<file path="config.mk">
export PLATFORM = ihp-sg13g2
export DESIGN_NAME = biquad_seq_ctrl
export DESIGN_NICKNAME = d
export VERILOG_FILES = /design/src/rtl/biquad_seq_ctrl_pkg.sv /design/src/rtl/biquad_seq_ctrl.sv
export SDC_FILE = /design/constraint.sdc
export NUM_CORES = 1
export LEC_CHECK = 0
export BUFFER_PORTS_ARGS = -buffer_cell sg13g2_buf_2
export CAP_MARGIN = 20
export CORE_MARGIN = 24
export CORE_UTILIZATION = 41
export CTS_CLUSTER_DIAMETER = 40
export DETAILED_ROUTE_END_ITERATION = 10
export PLACE_DENSITY = 0.65
export SLEW_MARGIN = 20
export SYNTH_ARGS = -nofsm -noshare
export SYNTH_HDL_FRONTEND = slang
export SYNTH_SLANG_ARGS = --single-unit
</file>
<file path="constraint.sdc">
create_clock -name clk -period 1.16 [get_ports clk]
set_input_delay 0.348 -clock clk [delete_from_list [all_inputs] [get_ports clk]]
set_output_delay 0.348 -clock clk [all_outputs]
set_load 0.02 [all_outputs]
</file>
<file path="src/rtl/biquad_seq_ctrl_pkg.sv">
// Shared codes for the biquad MAC sequencer: mux selector encodings, FSM states
// and the per-state control word decode.
package biquad_seq_ctrl_pkg;

  localparam logic [2:0] SEL_CERO = 3'd0;
  localparam logic [2:0] SEL_A1   = 3'd1;
  localparam logic [2:0] SEL_A2   = 3'd2;
  localparam logic [2:0] SEL_B0   = 3'd3;
  localparam logic [2:0] SEL_B1   = 3'd4;
  localparam logic [2:0] SEL_B2   = 3'd5;

  localparam logic [1:0] C_CERO   = 2'd0;
  localparam logic [1:0] C_FK1    = 2'd1;
  localparam logic [1:0] C_FK2    = 2'd2;
  localparam logic [1:0] C_FK     = 2'd3;

  localparam logic [2:0] Z_CERO   = 3'd0;
  localparam logic [2:0] Z_UK     = 3'd1;
  localparam logic [2:0] Z_YK     = 3'd2;
  localparam logic [2:0] Z_ACUM1  = 3'd3;
  localparam logic [2:0] Z_ACUM2  = 3'd4;
  localparam logic [2:0] Z_ACUM3  = 3'd5;

  typedef enum logic [2:0] {
    ST_IDLE = 3'd0,
    ST_M1   = 3'd1,
    ST_M2   = 3'd2,
    ST_M3   = 3'd3,
    ST_M4   = 3'd4,
    ST_M5   = 3'd5,
    ST_UPD  = 3'd6
  } state_t;

  typedef struct packed {
    logic [2:0] sel_s;
    logic [1:0] sel_c;
    logic [2:0] sel_z;
    logic       ld_acum1;
    logic       ld_acum2;
    logic       ld_acum3;
    logic       ld_fk;
    logic       ld_yk;
    logic       shift_en;
    logic       busy;
    logic       done;
  } ctrl_t;

  // last: final hold cycle of a MAC step, the only cycle its load may fire
  function automatic ctrl_t decode(state_t st, logic last);
    ctrl_t c;
    c = '0;
    case (st)
      ST_M1: begin c.sel_s = SEL_A1; c.sel_c = C_FK1;  c.sel_z = Z_UK;    c.ld_acum1 = last; end
      ST_M2: begin c.sel_s = SEL_A2; c.sel_c = C_FK2;  c.sel_z = Z_ACUM1; c.ld_fk    = last; end
      ST_M3: begin c.sel_s = SEL_B0; c.sel_c = C_FK;   c.sel_z = Z_CERO;  c.ld_acum2 = last; end
      ST_M4: begin c.sel_s = SEL_B1; c.sel_c = C_FK1;  c.sel_z = Z_ACUM2; c.ld_acum3 = last; end
      ST_M5: begin c.sel_s = SEL_B2; c.sel_c = C_FK2;  c.sel_z = Z_ACUM3; c.ld_yk    = last; end
      ST_UPD: begin c.shift_en = 1'b1; c.done = 1'b1; end
      default: ;
    endcase
    c.busy = (st != ST_IDLE);
    return c;
  endfunction

endpackage

</file>
<file path="src/rtl/biquad_seq_ctrl.sv">
// Moore sequencer for the single-MAC Direct Form II biquad: five MAC steps of
// MAC_LAT cycles each, then one delay-line update cycle.
module biquad_seq_ctrl
  import biquad_seq_ctrl_pkg::*;
#(
  parameter int MAC_LAT = 1,
  parameter int CW      = 4
) (
  input  logic       clk,
  input  logic       reset_n,
  input  logic       start,
  input  logic       clr_ovf,
  output logic [2:0] controlS,
  output logic [1:0] controlC,
  output logic [2:0] controlZ,
  output logic       ld_acum1,
  output logic       ld_acum2,
  output logic       ld_acum3,
  output logic       ld_fk,
  output logic       ld_yk,
  output logic       shift_en,
  output logic       busy,
  output logic       done,
  output logic       ovf
);

  localparam logic [CW-1:0] LAST = CW'(MAC_LAT - 1);

  state_t        state, state_n;
  logic [CW-1:0] cnt, cnt_n;
  ctrl_t         ctrl_q, ctrl_n;

  always_comb begin
    state_n = state;
    cnt_n   = '0;
    case (state)
      ST_IDLE: if (start) state_n = ST_M1;
      ST_M1:   if (cnt == LAST) state_n = ST_M2; else cnt_n = cnt + 1'b1;
      ST_M2:   if (cnt == LAST) state_n = ST_M3; else cnt_n = cnt + 1'b1;
      ST_M3:   if (cnt == LAST) state_n = ST_M4; else cnt_n = cnt + 1'b1;
      ST_M4:   if (cnt == LAST) state_n = ST_M5; else cnt_n = cnt + 1'b1;
      ST_M5:   if (cnt == LAST) state_n = ST_UPD; else cnt_n = cnt + 1'b1;
      default: state_n = ST_IDLE;
    endcase
    // outputs are registered from the next state so they track state/cnt exactly
    ctrl_n = decode(state_n, cnt_n == LAST);
  end

  always_ff @(posedge clk or negedge reset_n) begin
    if (!reset_n) begin
      state  <= ST_IDLE;
      cnt    <= '0;
      ctrl_q <= '0;
      ovf    <= 1'b0;
    end else begin
      state  <= state_n;
      cnt    <= cnt_n;
      ctrl_q <= ctrl_n;
      // an overrun in the same cycle as a clear keeps the flag set
      if (start && state != ST_IDLE) ovf <= 1'b1;
      else if (clr_ovf)              ovf <= 1'b0;
    end
  end

  assign controlS = ctrl_q.sel_s;
  assign controlC = ctrl_q.sel_c;
  assign controlZ = ctrl_q.sel_z;
  assign ld_acum1 = ctrl_q.ld_acum1;
  assign ld_acum2 = ctrl_q.ld_acum2;
  assign ld_acum3 = ctrl_q.ld_acum3;
  assign ld_fk    = ctrl_q.ld_fk;
  assign ld_yk    = ctrl_q.ld_yk;
  assign shift_en = ctrl_q.shift_en;
  assign busy     = ctrl_q.busy;
  assign done     = ctrl_q.done;

endmodule

</file>
==> results of run 1 <==
==> power groups by stage <==
stage               Combinational (W)  Sequential (W)  Clock [W]
floorplan                    0.000407         0.00150          0
global route                 0.000814         0.00140   0.000276
CTS                          0.000742         0.00138   0.000247
detailed placement           0.000740         0.00140          0
global placement             0.000740         0.00140          0
finish                       0.000725         0.00138   0.000240
==> registers in the layout, indices dropped and copies added, names as in the netlist, 2 cells and up <==
name / cells
controlC: 2
controlZ: 2
cnt: 4
state: 2
controlS: 3
==> cell families after synthesis <==
family	Yosys count
DFF	21
AOI/OAI and AO/OA	19
xor gates and xnor gates	4
buffers and inverters	12
and+or+nand+nor	37
==> metal layers <==
| layer | global-route usage | up-vias |
|---|---|---|
| Metal1 | - | 382 |
| Metal2 | 0.08691 | 305 |
| Metal3 | 0.04429 | 12 |
| Metal4 | 0 | 0 |
| Metal5 | 0 | - |
==> cell usage in the layout, fill, tap and decap left out <==
cell,netlist,layout
buf_2,1,28
dfrbpq_1,21,21
nand2_1,11,11
nor2_1,10,10
inv_1,4,7
o21ai_1,7,7
a21oi_1,7,7
nor2b_1,5,5
buf_1,4,5
xnor2_1,3,3
or3_1,2,2
a221oi_1,2,2
a22oi_1,2,2
nor3_1,2,2
nand3_1,2,2
nor4_2,1,1
and2_1,1,1
nand2_2,1,1
inv_2,1,1
nand2b_1,1,1
a21o_1,1,1
xor2_1,1,1
nand3b_1,1,1
buf_8,2,1
==> metrics by stage <==
step	setup slack, ns	cell area (um^2)	total power, W	util
6_report	0.1314	1960	0.002348	0.5037
4_1_cts	0.1036	1952	0.002373	0.5019
2_1_floorplan	0.2423	1715	0.001905	-
5_1_grt	0.03247	1960	0.002491	0.5037
3_5_place_dp	0.1321	1891	0.002142	0.4860
3_3_place_gp	0.1588	1891	0.002141	0.4860
==> area by class of cell <==
class | instances | area [um^2]
timing repair buffer | 29 | 268.5
clock inverter | 3 | 16.33
multi-input combinational | 60 | 571.5
clock buffer | 5 | 45.36
inverter | 5 | 29.03
sequential | 21 | 1029
fill | 229 | 1931
==> cells in the mapped netlist, types with 2 or more instances <==
library cell / n / area (um^2)
nor3_1: 2 / 18.14
inv_1: 4 / 21.77
o21ai_1: 7 / 63.50
dfrbpq_1: 21 / 1029
or3_1: 2 / 25.40
a21oi_1: 7 / 63.50
nor2b_1: 5 / 45.36
a221oi_1: 2 / 29.03
nor2_1: 10 / 72.58
nand3_1: 2 / 18.14
xnor2_1: 3 / 43.55
a22oi_1: 2 / 21.70
nand2_1: 11 / 79.83
buf_1: 4 / 29.03
buf_8: 2 / 47.17
==> worst max-delay path by stage <==
stage                                     start                    end  slack (ns)
after global placement         cnt[0]$_DFF_PN0_  controlC[1]$_DFF_PN0_        0.16
after CTS                      cnt[0]$_DFF_PN0_  controlC[1]$_DFF_PN0_        0.10
after detailed placement       cnt[0]$_DFF_PN0_  controlZ[0]$_DFF_PN0_        0.13
after floorplan                cnt[0]$_DFF_PN0_  controlS[0]$_DFF_PN0_        0.24
final                     controlS[0]$_DFF_PN0_            controlS[0]        0.13
after global routing           cnt[1]$_DFF_PN0_  controlC[1]$_DFF_PN0_        0.03
==> critical path, cell delays in order (launching register included) <==
cell and delay [ns]:
dfrbpq_1 0.24, buf_1 0.13, buf_2 0.12
==> impl_results.md, run 1 <==
* Status: finished, final reports clean
* Critical Path Fanout Max at 6
* Routed Antenna Nets at 0
* Hold WS at 0.3382 ns
* Cell Pwr Density at 1198 mW/mm^2
* Warnings from Yosys at 1
* Post-synthesis simple-gate area fraction at 0.1884
* Antenna violations before repair at 0
* Nets at 126
* Pre-antenna DRT Iters at 3
* Final Non-Filler Cells at 123
* Critical path class: reg -> out
* Clk Latency, worst-skew pair at 0.20 ns
* Placed cell count at 114
* Register-to-register setup slack at 0.16 ns
* Largest net degree at the start of global routing at 9
* Yosys cell types at 24
* I/O pin cnt at 21
* Initial Util at 0.4408
* Number of placement rows at 16
* Fmax at 972.2 MHz
* Die area at 0.01269 mm^2
* Chip width at 112.7 um
* Clk pwr share at 0.102
* P_sw at 0.0006649 W
* RSZ-0062 raised after global routing: no
* Grt total ovfl at 0
* Routed Wire Length at 2654 um
* Clk slew on worst S/H paths at 0.07 ns
* Sink Count at 21
* Routed vias/inst at 5.683
* Hold depth at 2
* DP HPWL at 2100 um
* Metal2 WL at 1533 um
* Max Cap Viol at 0
* Crit start category: flip-flop
* CTS tree: done
* Fin crit share at 0.8868
* CTS buffer count at 5
* Setup TNS at 0 ns
* Hold endpoint: ovf$_DFFE_PN0P_
* Post-CTS Resized at 0
* Worst R2R End: controlC[1]$_DFF_PN0_
* Final Hold Fails at 0
* Per-cell routed wire length at 21.58 um
* CORE AREA at 0.003890 mm^2
* CTS Hold Bufs at 0
* Htree depth at 2
* Syn avg cell area at 18.44 um^2
* Total global-route track usage at 0.03147
* Vias in the first global route at 700
* Top_reg_cell synth: dfrbpq_1
* HP Start: ovf$_DFFE_PN0P_
* Highest routing layer actually used: Metal4
* Synth-to-layout area growth at 14.29%
* Share of cells above drive strength 1 at 0.2602
* Sequential share of the synthesized area at 0.6000
* Metal4 WL post-DR at 42 um
* Worst vdd ir at 0.006294 V
* CTS root buf: buf_2
* P_leak at 129.6 nW
* Comb power frac at 0.309
* Net Sw Frac at 0.2832
* Iter 0 DRT Violations at 71
* Final min period at 1.029 ns
* Max-slew violations at 0
* Vias at 699
* DR DRC count at 0
* Cells after synthesis at 93
* # setup viols final at 0
* Clk buf depth at 2
* Mapped Area at 0.001715 mm^2
* Mux cell area share after synthesis at 0
* Worst Tran Pin Value at 0.1988 ns
* Int Power at 0.001683 W
* Setup Fix Bufs, Post-CTS at 0
* First-pass GRT wire length at 4212 um
* Reg2reg start: cnt[1]$_DFF_PN0_
* Xor/xnor share of the synthesized area at 0.03386
* Die H at 112.7 um
* Gpl congestion at 0.4961
* Diodes inserted at 0
* Complex-gate fraction of the synthesized area at 0.1111
* Port bufs at 20
* Worst endpoint data arrival time at 0.68 ns
* Max-slew headroom at the worst pin at 0.9207
* Max-fanout violation count at 0
* Critical path required time at 0.81 ns
* Largest family of logic cells by synthesized area: simple AND/OR/NAND/NOR gates
* #FFs+latches synth at 21
* Min-Delay Path Class: reg -> reg
* Fin Clk Skew at 0.008672 ns
* TAP cells at 0
* Nature of the critical path endpoint: output port
* Sequential share of power at 0.589
* Syn Nets at 97
* Metal3 routed WL at 1078 um
* R2R cell count at 5
Power figures use the tool's default switching activity.
==> run 2, diff against run 1 <==
CTS_CLUSTER_SIZE = 8   (was default)
clock period = 1.2 ns   (was 1.16 ns; I/O delays follow)
==> run 2 against run 1 <==
Net effect: die area unchanged; utilization decreased by 0.19 points; design area decreased by 0.37%; largest cell class unchanged; register-to-register slack got worse by 0.03 ns; flip-flop and latch count unchanged; critical path depth increased by 3.
==> impl_results.md, run 2 (synthesized netlist as in run 1, its figures left out) <==
* Pre-antenna DRT Iters at 4 (was 3)
* Critical Path Fanout Max at 6 (unchanged)
* Status: finished, final reports clean (unchanged)
* Grt total ovfl at 0 (unchanged)
* Chip width at 112.7 um (unchanged)
* Routed Antenna Nets at 0 (unchanged)
* Initial Util at 0.4408 (unchanged)
* Fillcell total at 232 (was 229)
* Synth-to-layout area growth at 13.86% (was 14.29%)
* Setup Fix Bufs, Post-CTS at 0 (unchanged)
* Max-slew violations at 0 (unchanged)
* Critical path required time at 1.26 ns (was 0.81 ns)
* Vias at 689 (was 699)
* Total Power at 0.002280 W (was 0.002348 W)
* TAP cells at 0 (unchanged)
* CTS buffer count at 5 (unchanged)
* Hold depth at 2 (unchanged)
* CTS Hold Bufs at 0 (unchanged)
* Reg2reg start: cnt[0]$_DFF_PN0_ (was cnt[1]$_DFF_PN0_)
* R2R cell count at 5 (unchanged)
* Routed vias/inst at 5.648 (was 5.683)
* Fin Clk Skew at 0.01588 ns (was 0.008672 ns)
* Largest net degree at the start of global routing at 9 (unchanged)
* Max-fanout violation count at 0 (unchanged)
* First-pass GRT wire length at 4262 um (was 4212 um)
* Clk buf depth at 2 (unchanged)
* Number of flip-flops in the largest register at 4 (unchanged)
* Worst endpoint data arrival time at 1.13 ns (was 0.68 ns)
* Antenna violations before repair at 0 (unchanged)
* Critical path class: reg -> reg (was reg -> out)
* Worst vdd ir at 0.01276 V (was 0.006294 V)
* Multi-input logic area at 571.5 um^2 (unchanged)
* Top reg by flops: cnt (unchanged)
* Iter 0 DRT Violations at 58 (was 71)
* CP startpoint: cnt[0]$_DFF_PN0_ (was controlS[0]$_DFF_PN0_)
* Final min period at 1.067 ns
* Placement-stage cell area at 0.001891 mm^2 (unchanged)
* Die area at 0.01269 mm^2 (unchanged)
* Post-CTS Resized at 0 (unchanged)
* Clk Latency, worst-skew pair at 0.20 ns (about the same)
* Number of placement rows at 16 (unchanged)
* Fmax at 937.0 MHz
* Max Cap Viol at 0 (unchanged)
* Diodes inserted at 0 (unchanged)
* Total global-route track usage at 0.03172 (was 0.03147)
* Final core area utilization at 0.5019 (was 0.5037)
* Cell Pwr Density at 1168 mW/mm^2 (was 1198 mW/mm^2)
* Nature of the critical path endpoint: flip-flop (was output port)
* Htree depth at 2 (unchanged)
* P_leak at 127.9 nW (was 129.6 nW)
* Fin crit share at 0.8894
* Per-cell routed wire length at 22.44 um (was 21.58 um)
* # setup viols final at 0 (unchanged)
* Gpl congestion at 0.4960 (was 0.4961)
* Setup TNS at 0 ns (unchanged)
* Register area at 0.001029 mm^2 (unchanged)
* DR DRC count at 0 (unchanged)
* I/O pin cnt at 21 (unchanged)
* Most frequent cells in the layout: buf_2 (28), dfrbpq_1 (21), nand2_1 (11) (unchanged)
* Max-slew headroom at the worst pin at 0.9032 (was 0.9207)
* CTS tree: done (unchanged)
* Cell area after layout at 0.001952 mm^2 (was 0.001960 mm^2)
* Routed Wire Length at 2738 um (was 2654 um)
* HP Start: ovf$_DFFE_PN0P_ (unchanged)
* Share of cells above drive strength 1 at 0.2623 (was 0.2602)
* Die H at 112.7 um (unchanged)
* CORE AREA at 0.003890 mm^2 (unchanged)
* Commonest non-fill, non-tap cell in the layout: buf_2 (unchanged)
* Nets at 125 (was 126)
* Final Hold Fails at 0 (unchanged)
* Port bufs at 20 (unchanged)
* DP HPWL at 2126 um (was 2100 um)
* Crit start category: flip-flop (unchanged)
* Clk slew on worst S/H paths at 0.08 ns (was 0.07 ns)
* CTS root buf: buf_2 (unchanged)
* Min-Delay Path Class: reg -> reg (unchanged)
* RSZ-0062 raised after global routing: no (unchanged)
* Sink Count at 21 (unchanged)
* Worst Tran Pin Value at 0.2427 ns (was 0.1988 ns)
* Vias in the first global route at 702 (was 700)
## run 2: cell types whose count changed in the layout (fill, tap and decap cells not counted), sizes merged
cell and change:
buf -1
## run 2: critical path: stages (launching register included)
cell	delay, ns
dfrbpq_1	0.23
nor4_2	0.26
buf_2	0.18
xnor2_1	0.10
a22oi_1	0.08
o21ai_1	0.09
## run 2: report_power, final
part / internal, W / switching (W)
registers: 0.00127 / 0.0000818
logic: 0.000269 / 0.000423
clock network: 0.0000907 / 0.000150
total: 0.00163 / 0.000654
## run 2: layer usage
metal / vias up / global-route usage / wire length [um]
Metal5: - / 0 / 14
Metal4: 3 / 0 / 39
Metal3: 13 / 0.04659 / 1081
Metal2: 296 / 0.08501 / 1603
Metal1: 377 / - / -
## run 2: path summary, 6_finish.rpt
path	to	slack [ns]
max	controlC[1]$_DFF_PN0_	0.13
min	ovf$_DFFE_PN0P_	0.34
max reg2reg	controlC[1]$_DFF_PN0_	0.13
min reg2reg	ovf$_DFFE_PN0P_	0.34
max in group asynchronous	cnt[0]$_DFF_PN0_	0.59
min in group asynchronous	ld_acum3$_DFF_PN0_	0.39
## run 2: final cells by class
cell class,instances,share of cell area
clock inverters,3,0.008364
multi-input cells,60,0.2928
repair buffers,28,0.1338
inverters,5,0.01487
clock buffers,5,0.02323
flip-flops and latches,21,0.5270
## run 2: metrics by stage
| step | setup slack [ns] | hold slack, ns | cells |
|---|---|---|---|
| floorplan | 0.2823 | 0.3001 | 93 |
| global placement | 0.1949 | 0.3110 | 114 |
| detailed placement | 0.1555 | 0.3179 | 114 |
| CTS | 0.1393 | 0.3402 | 122 |
| global route | 0.04714 | 0.3568 | 122 |
| finish | 0.1327 | 0.3375 | 122 |
==> run 3, diff against run 2 <==
CORE_UTILIZATION = 40   (was 41)
PLACE_DENSITY = 0.64   (was 0.65)
RECOVER_POWER = 50   (was default)
==> run 3 against run 2 <==
Net effect: flip-flop and latch count did not move; final cell count rose by 0.82%; via count increased by 0.73%; count of clock-buffer cells in the layout is the same; setup slack got worse by 0.016 ns; design area shrank 1.4%; critical endpoint is now controlZ[0]$_DFF_PN0_; largest power group unchanged.
==> impl_results.md, run 3 (synthesized netlist as in run 1, its figures left out) <==
* Routed vias/inst at 5.642 (was 5.648)
* Final min period at 1.083 ns (was 1.067 ns)
* Iter 0 DRT Violations at 55 (was 58)
* HP Start: ovf$_DFFE_PN0P_ (unchanged)
* Critical path cell sequence: nor4_2 -> buf_1 -> buf_1 -> a21o_1 -> a221oi_1 (was nor4_2 -> buf_2 -> xnor2_1 -> a22oi_1 -> o21ai_1)
* Port bufs at 20 (unchanged)
* Die area at 0.01288 mm^2 (was 0.01269 mm^2)
* Top reg by flops: cnt (unchanged)
* Most frequent cells in the layout: dfrbpq_1 (21), buf_2 (18), buf_1 (16) (was buf_2 (28), dfrbpq_1 (21), nand2_1 (11))
* CTS buffer count at 5 (unchanged)
* Vias in the first global route at 722 (was 702)
* Max-fanout violation count at 0 (unchanged)
* Fillcell total at 244 (was 232)
* Placed cell count at 115 (was 114)
* Critical Path Fanout Max at 8 (was 6)
* Fmax at 923.5 MHz (was 937.0 MHz)
* Largest net degree at the start of global routing at 9 (unchanged)
* CORE AREA at 0.003948 mm^2 (was 0.003890 mm^2)
* Final Non-Filler Cells at 123 (was 122)
* Crit start category: flip-flop (unchanged)
* CTS Hold Bufs at 0 (unchanged)
* Setup TNS at 0 ns (unchanged)
* DR DRC count at 0 (unchanged)
* Worst path slowest cell: dfrbpq_1 (was nor4_2)
* CTS tree: done (unchanged)
* Routed Antenna Nets at 0 (unchanged)
* Max-slew headroom at the worst pin at 0.9086 (was 0.9032)
* Share of cells above drive strength 1 at 0.1707 (was 0.2623)
* RSZ-0062 raised after global routing: no (unchanged)
* First-pass GRT wire length at 4701 um (was 4262 um)
* CP startpoint: cnt[0]$_DFF_PN0_ (unchanged)
* Min-Delay Path Class: reg -> reg (unchanged)
* Number of flip-flops in the largest register at 4 (unchanged)
* Fin Clk Skew at 0.003874 ns (was 0.01588 ns)
* Sink Count at 21 (unchanged)
* Chip width at 113.5 um (was 112.7 um)
* Max-slew violations at 0 (unchanged)
* Worst Tran Pin Value at 0.2293 ns (was 0.2427 ns)
* Routed Wire Length at 2873 um (was 2738 um)
* Vias at 694 (was 689)
* P_leak at 132.3 nW (was 127.9 nW)
* Nets at 126 (was 125)
* Max Cap Viol at 0 (unchanged)
* Final Hold Fails at 0 (unchanged)
* CP most frequent cell: buf_1
* CP max stage delay at 0.23 ns (was 0.26 ns)
* DP HPWL at 2278 um (was 2126 um)
* Cell Pwr Density at 1177 mW/mm^2 (was 1168 mW/mm^2)
* Fin crit share at 0.9023 (was 0.8894)
* Setup Fix Bufs, Post-CTS at 0 (unchanged)
* Die H at 113.5 um (was 112.7 um)
* Critical path required time at 1.27 ns (was 1.26 ns)
* Pre-antenna DRT Iters at 4 (unchanged)
* I/O pin cnt at 21 (unchanged)
* Total Power at 0.002266 W (was 0.002280 W)
* Per-cell routed wire length at 23.36 um (was 22.44 um)
* Commonest non-fill, non-tap cell in the layout: dfrbpq_1 (was buf_2)
* Worst endpoint data arrival time at 1.15 ns (was 1.13 ns)
* Post-CTS Resized at 0 (unchanged)
* Reg2reg start: cnt[0]$_DFF_PN0_ (unchanged)
* Antenna violations before repair at 0 (unchanged)
* Htree depth at 2 (unchanged)
* Initial Util at 0.4343 (was 0.4408)
* Nature of the critical path endpoint: flip-flop (unchanged)
* Diodes inserted at 0 (unchanged)
* Number of placement rows at 16 (unchanged)
* Grt total ovfl at 0 (unchanged)
* TAP cells at 0 (unchanged)
* Total global-route track usage at 0.03468 (was 0.03172)
* Clk buf depth at 2 (unchanged)
* Synth-to-layout area growth at 12.28% (was 13.86%)
* Worst vdd ir at 0.006396 V (was 0.01276 V)
* Clk slew on worst S/H paths at 0.06 ns (was 0.08 ns)
* Clk Latency, worst-skew pair at 0.19 ns (was 0.20 ns)
* Gpl congestion at 0.4858 (was 0.4960)
* CTS root buf: buf_2 (unchanged)
* Status: finished, final reports clean (unchanged)
* # setup viols final at 0 (unchanged)
* Critical path class: reg -> reg (unchanged)
==> run 3: cell types whose count changed in the layout (fill, tap and decap cells not counted) <==
cell   delta
buf_1    +12
buf_2    -10
buf_8     -1
==> run 3: cell type report <==
class                      count  area [um^2]  share of cell area
multi-input combinational     60        571.5              0.2969
clock inverter                 3        16.33            0.008483
timing repair buffer          29        234.1              0.1216
clock buffer                   5        45.36             0.02356
sequential                    21         1029              0.5344
inverter                       5        29.03             0.01508
==> run 3: per-stage QoR <==
stage	setup slack, ns	utilization	area, um^2	hold slack (ns)
floorplan	0.2823	-	1715	0.3001
global placement	0.1851	0.4761	1880	0.3150
detailed placement	0.1314	0.4761	1880	0.3301
CTS	0.1060	0.4917	1941	0.3495
global route	0.03327	0.4876	1925	0.3716
finish	0.1172	0.4876	1925	0.3368
==> run 3: power by group <==
part	switching (W)	internal [W]
clock network	0.000142	0.0000905
registers	0.0000709	0.00127
logic	0.000444	0.000252
total	0.000656	0.00161
==> run 3: final timing paths <==
| kind | to | slack [ns] | cells after the start |
|---|---|---|---|
| max in group asynchronous | cnt[3]$_DFF_PN0_ | 0.45 | 2 |
| min | ovf$_DFFE_PN0P_ | 0.34 | 2 |
| max reg2reg | controlZ[0]$_DFF_PN0_ | 0.12 | 5 |
| max | controlZ[0]$_DFF_PN0_ | 0.12 | 5 |
| min reg2reg | ovf$_DFFE_PN0P_ | 0.34 | 2 |
| min in group asynchronous | ld_fk$_DFF_PN0_ | 0.46 | 1 |
==> run 3: worst max-delay path, delay by kind of cell (launching register included) <==
family	cells	cell delay (ns)
compound gates	2	0.18
buf+inv	2	0.35
simple gates	1	0.20
flops	1	0.23
==> run 3: per-layer routing <==
metal | GRT usage | share of wire | up-vias | routed length [um]
Metal1 | - | - | 381 | -
Metal2 | 0.08731 | 0.52 | 301 | 1504
Metal3 | 0.05516 | 0.45 | 12 | 1279
Metal4 | 0 | 0.031 | 0 | 89
Metal5 | 0 | 0 | - | 0
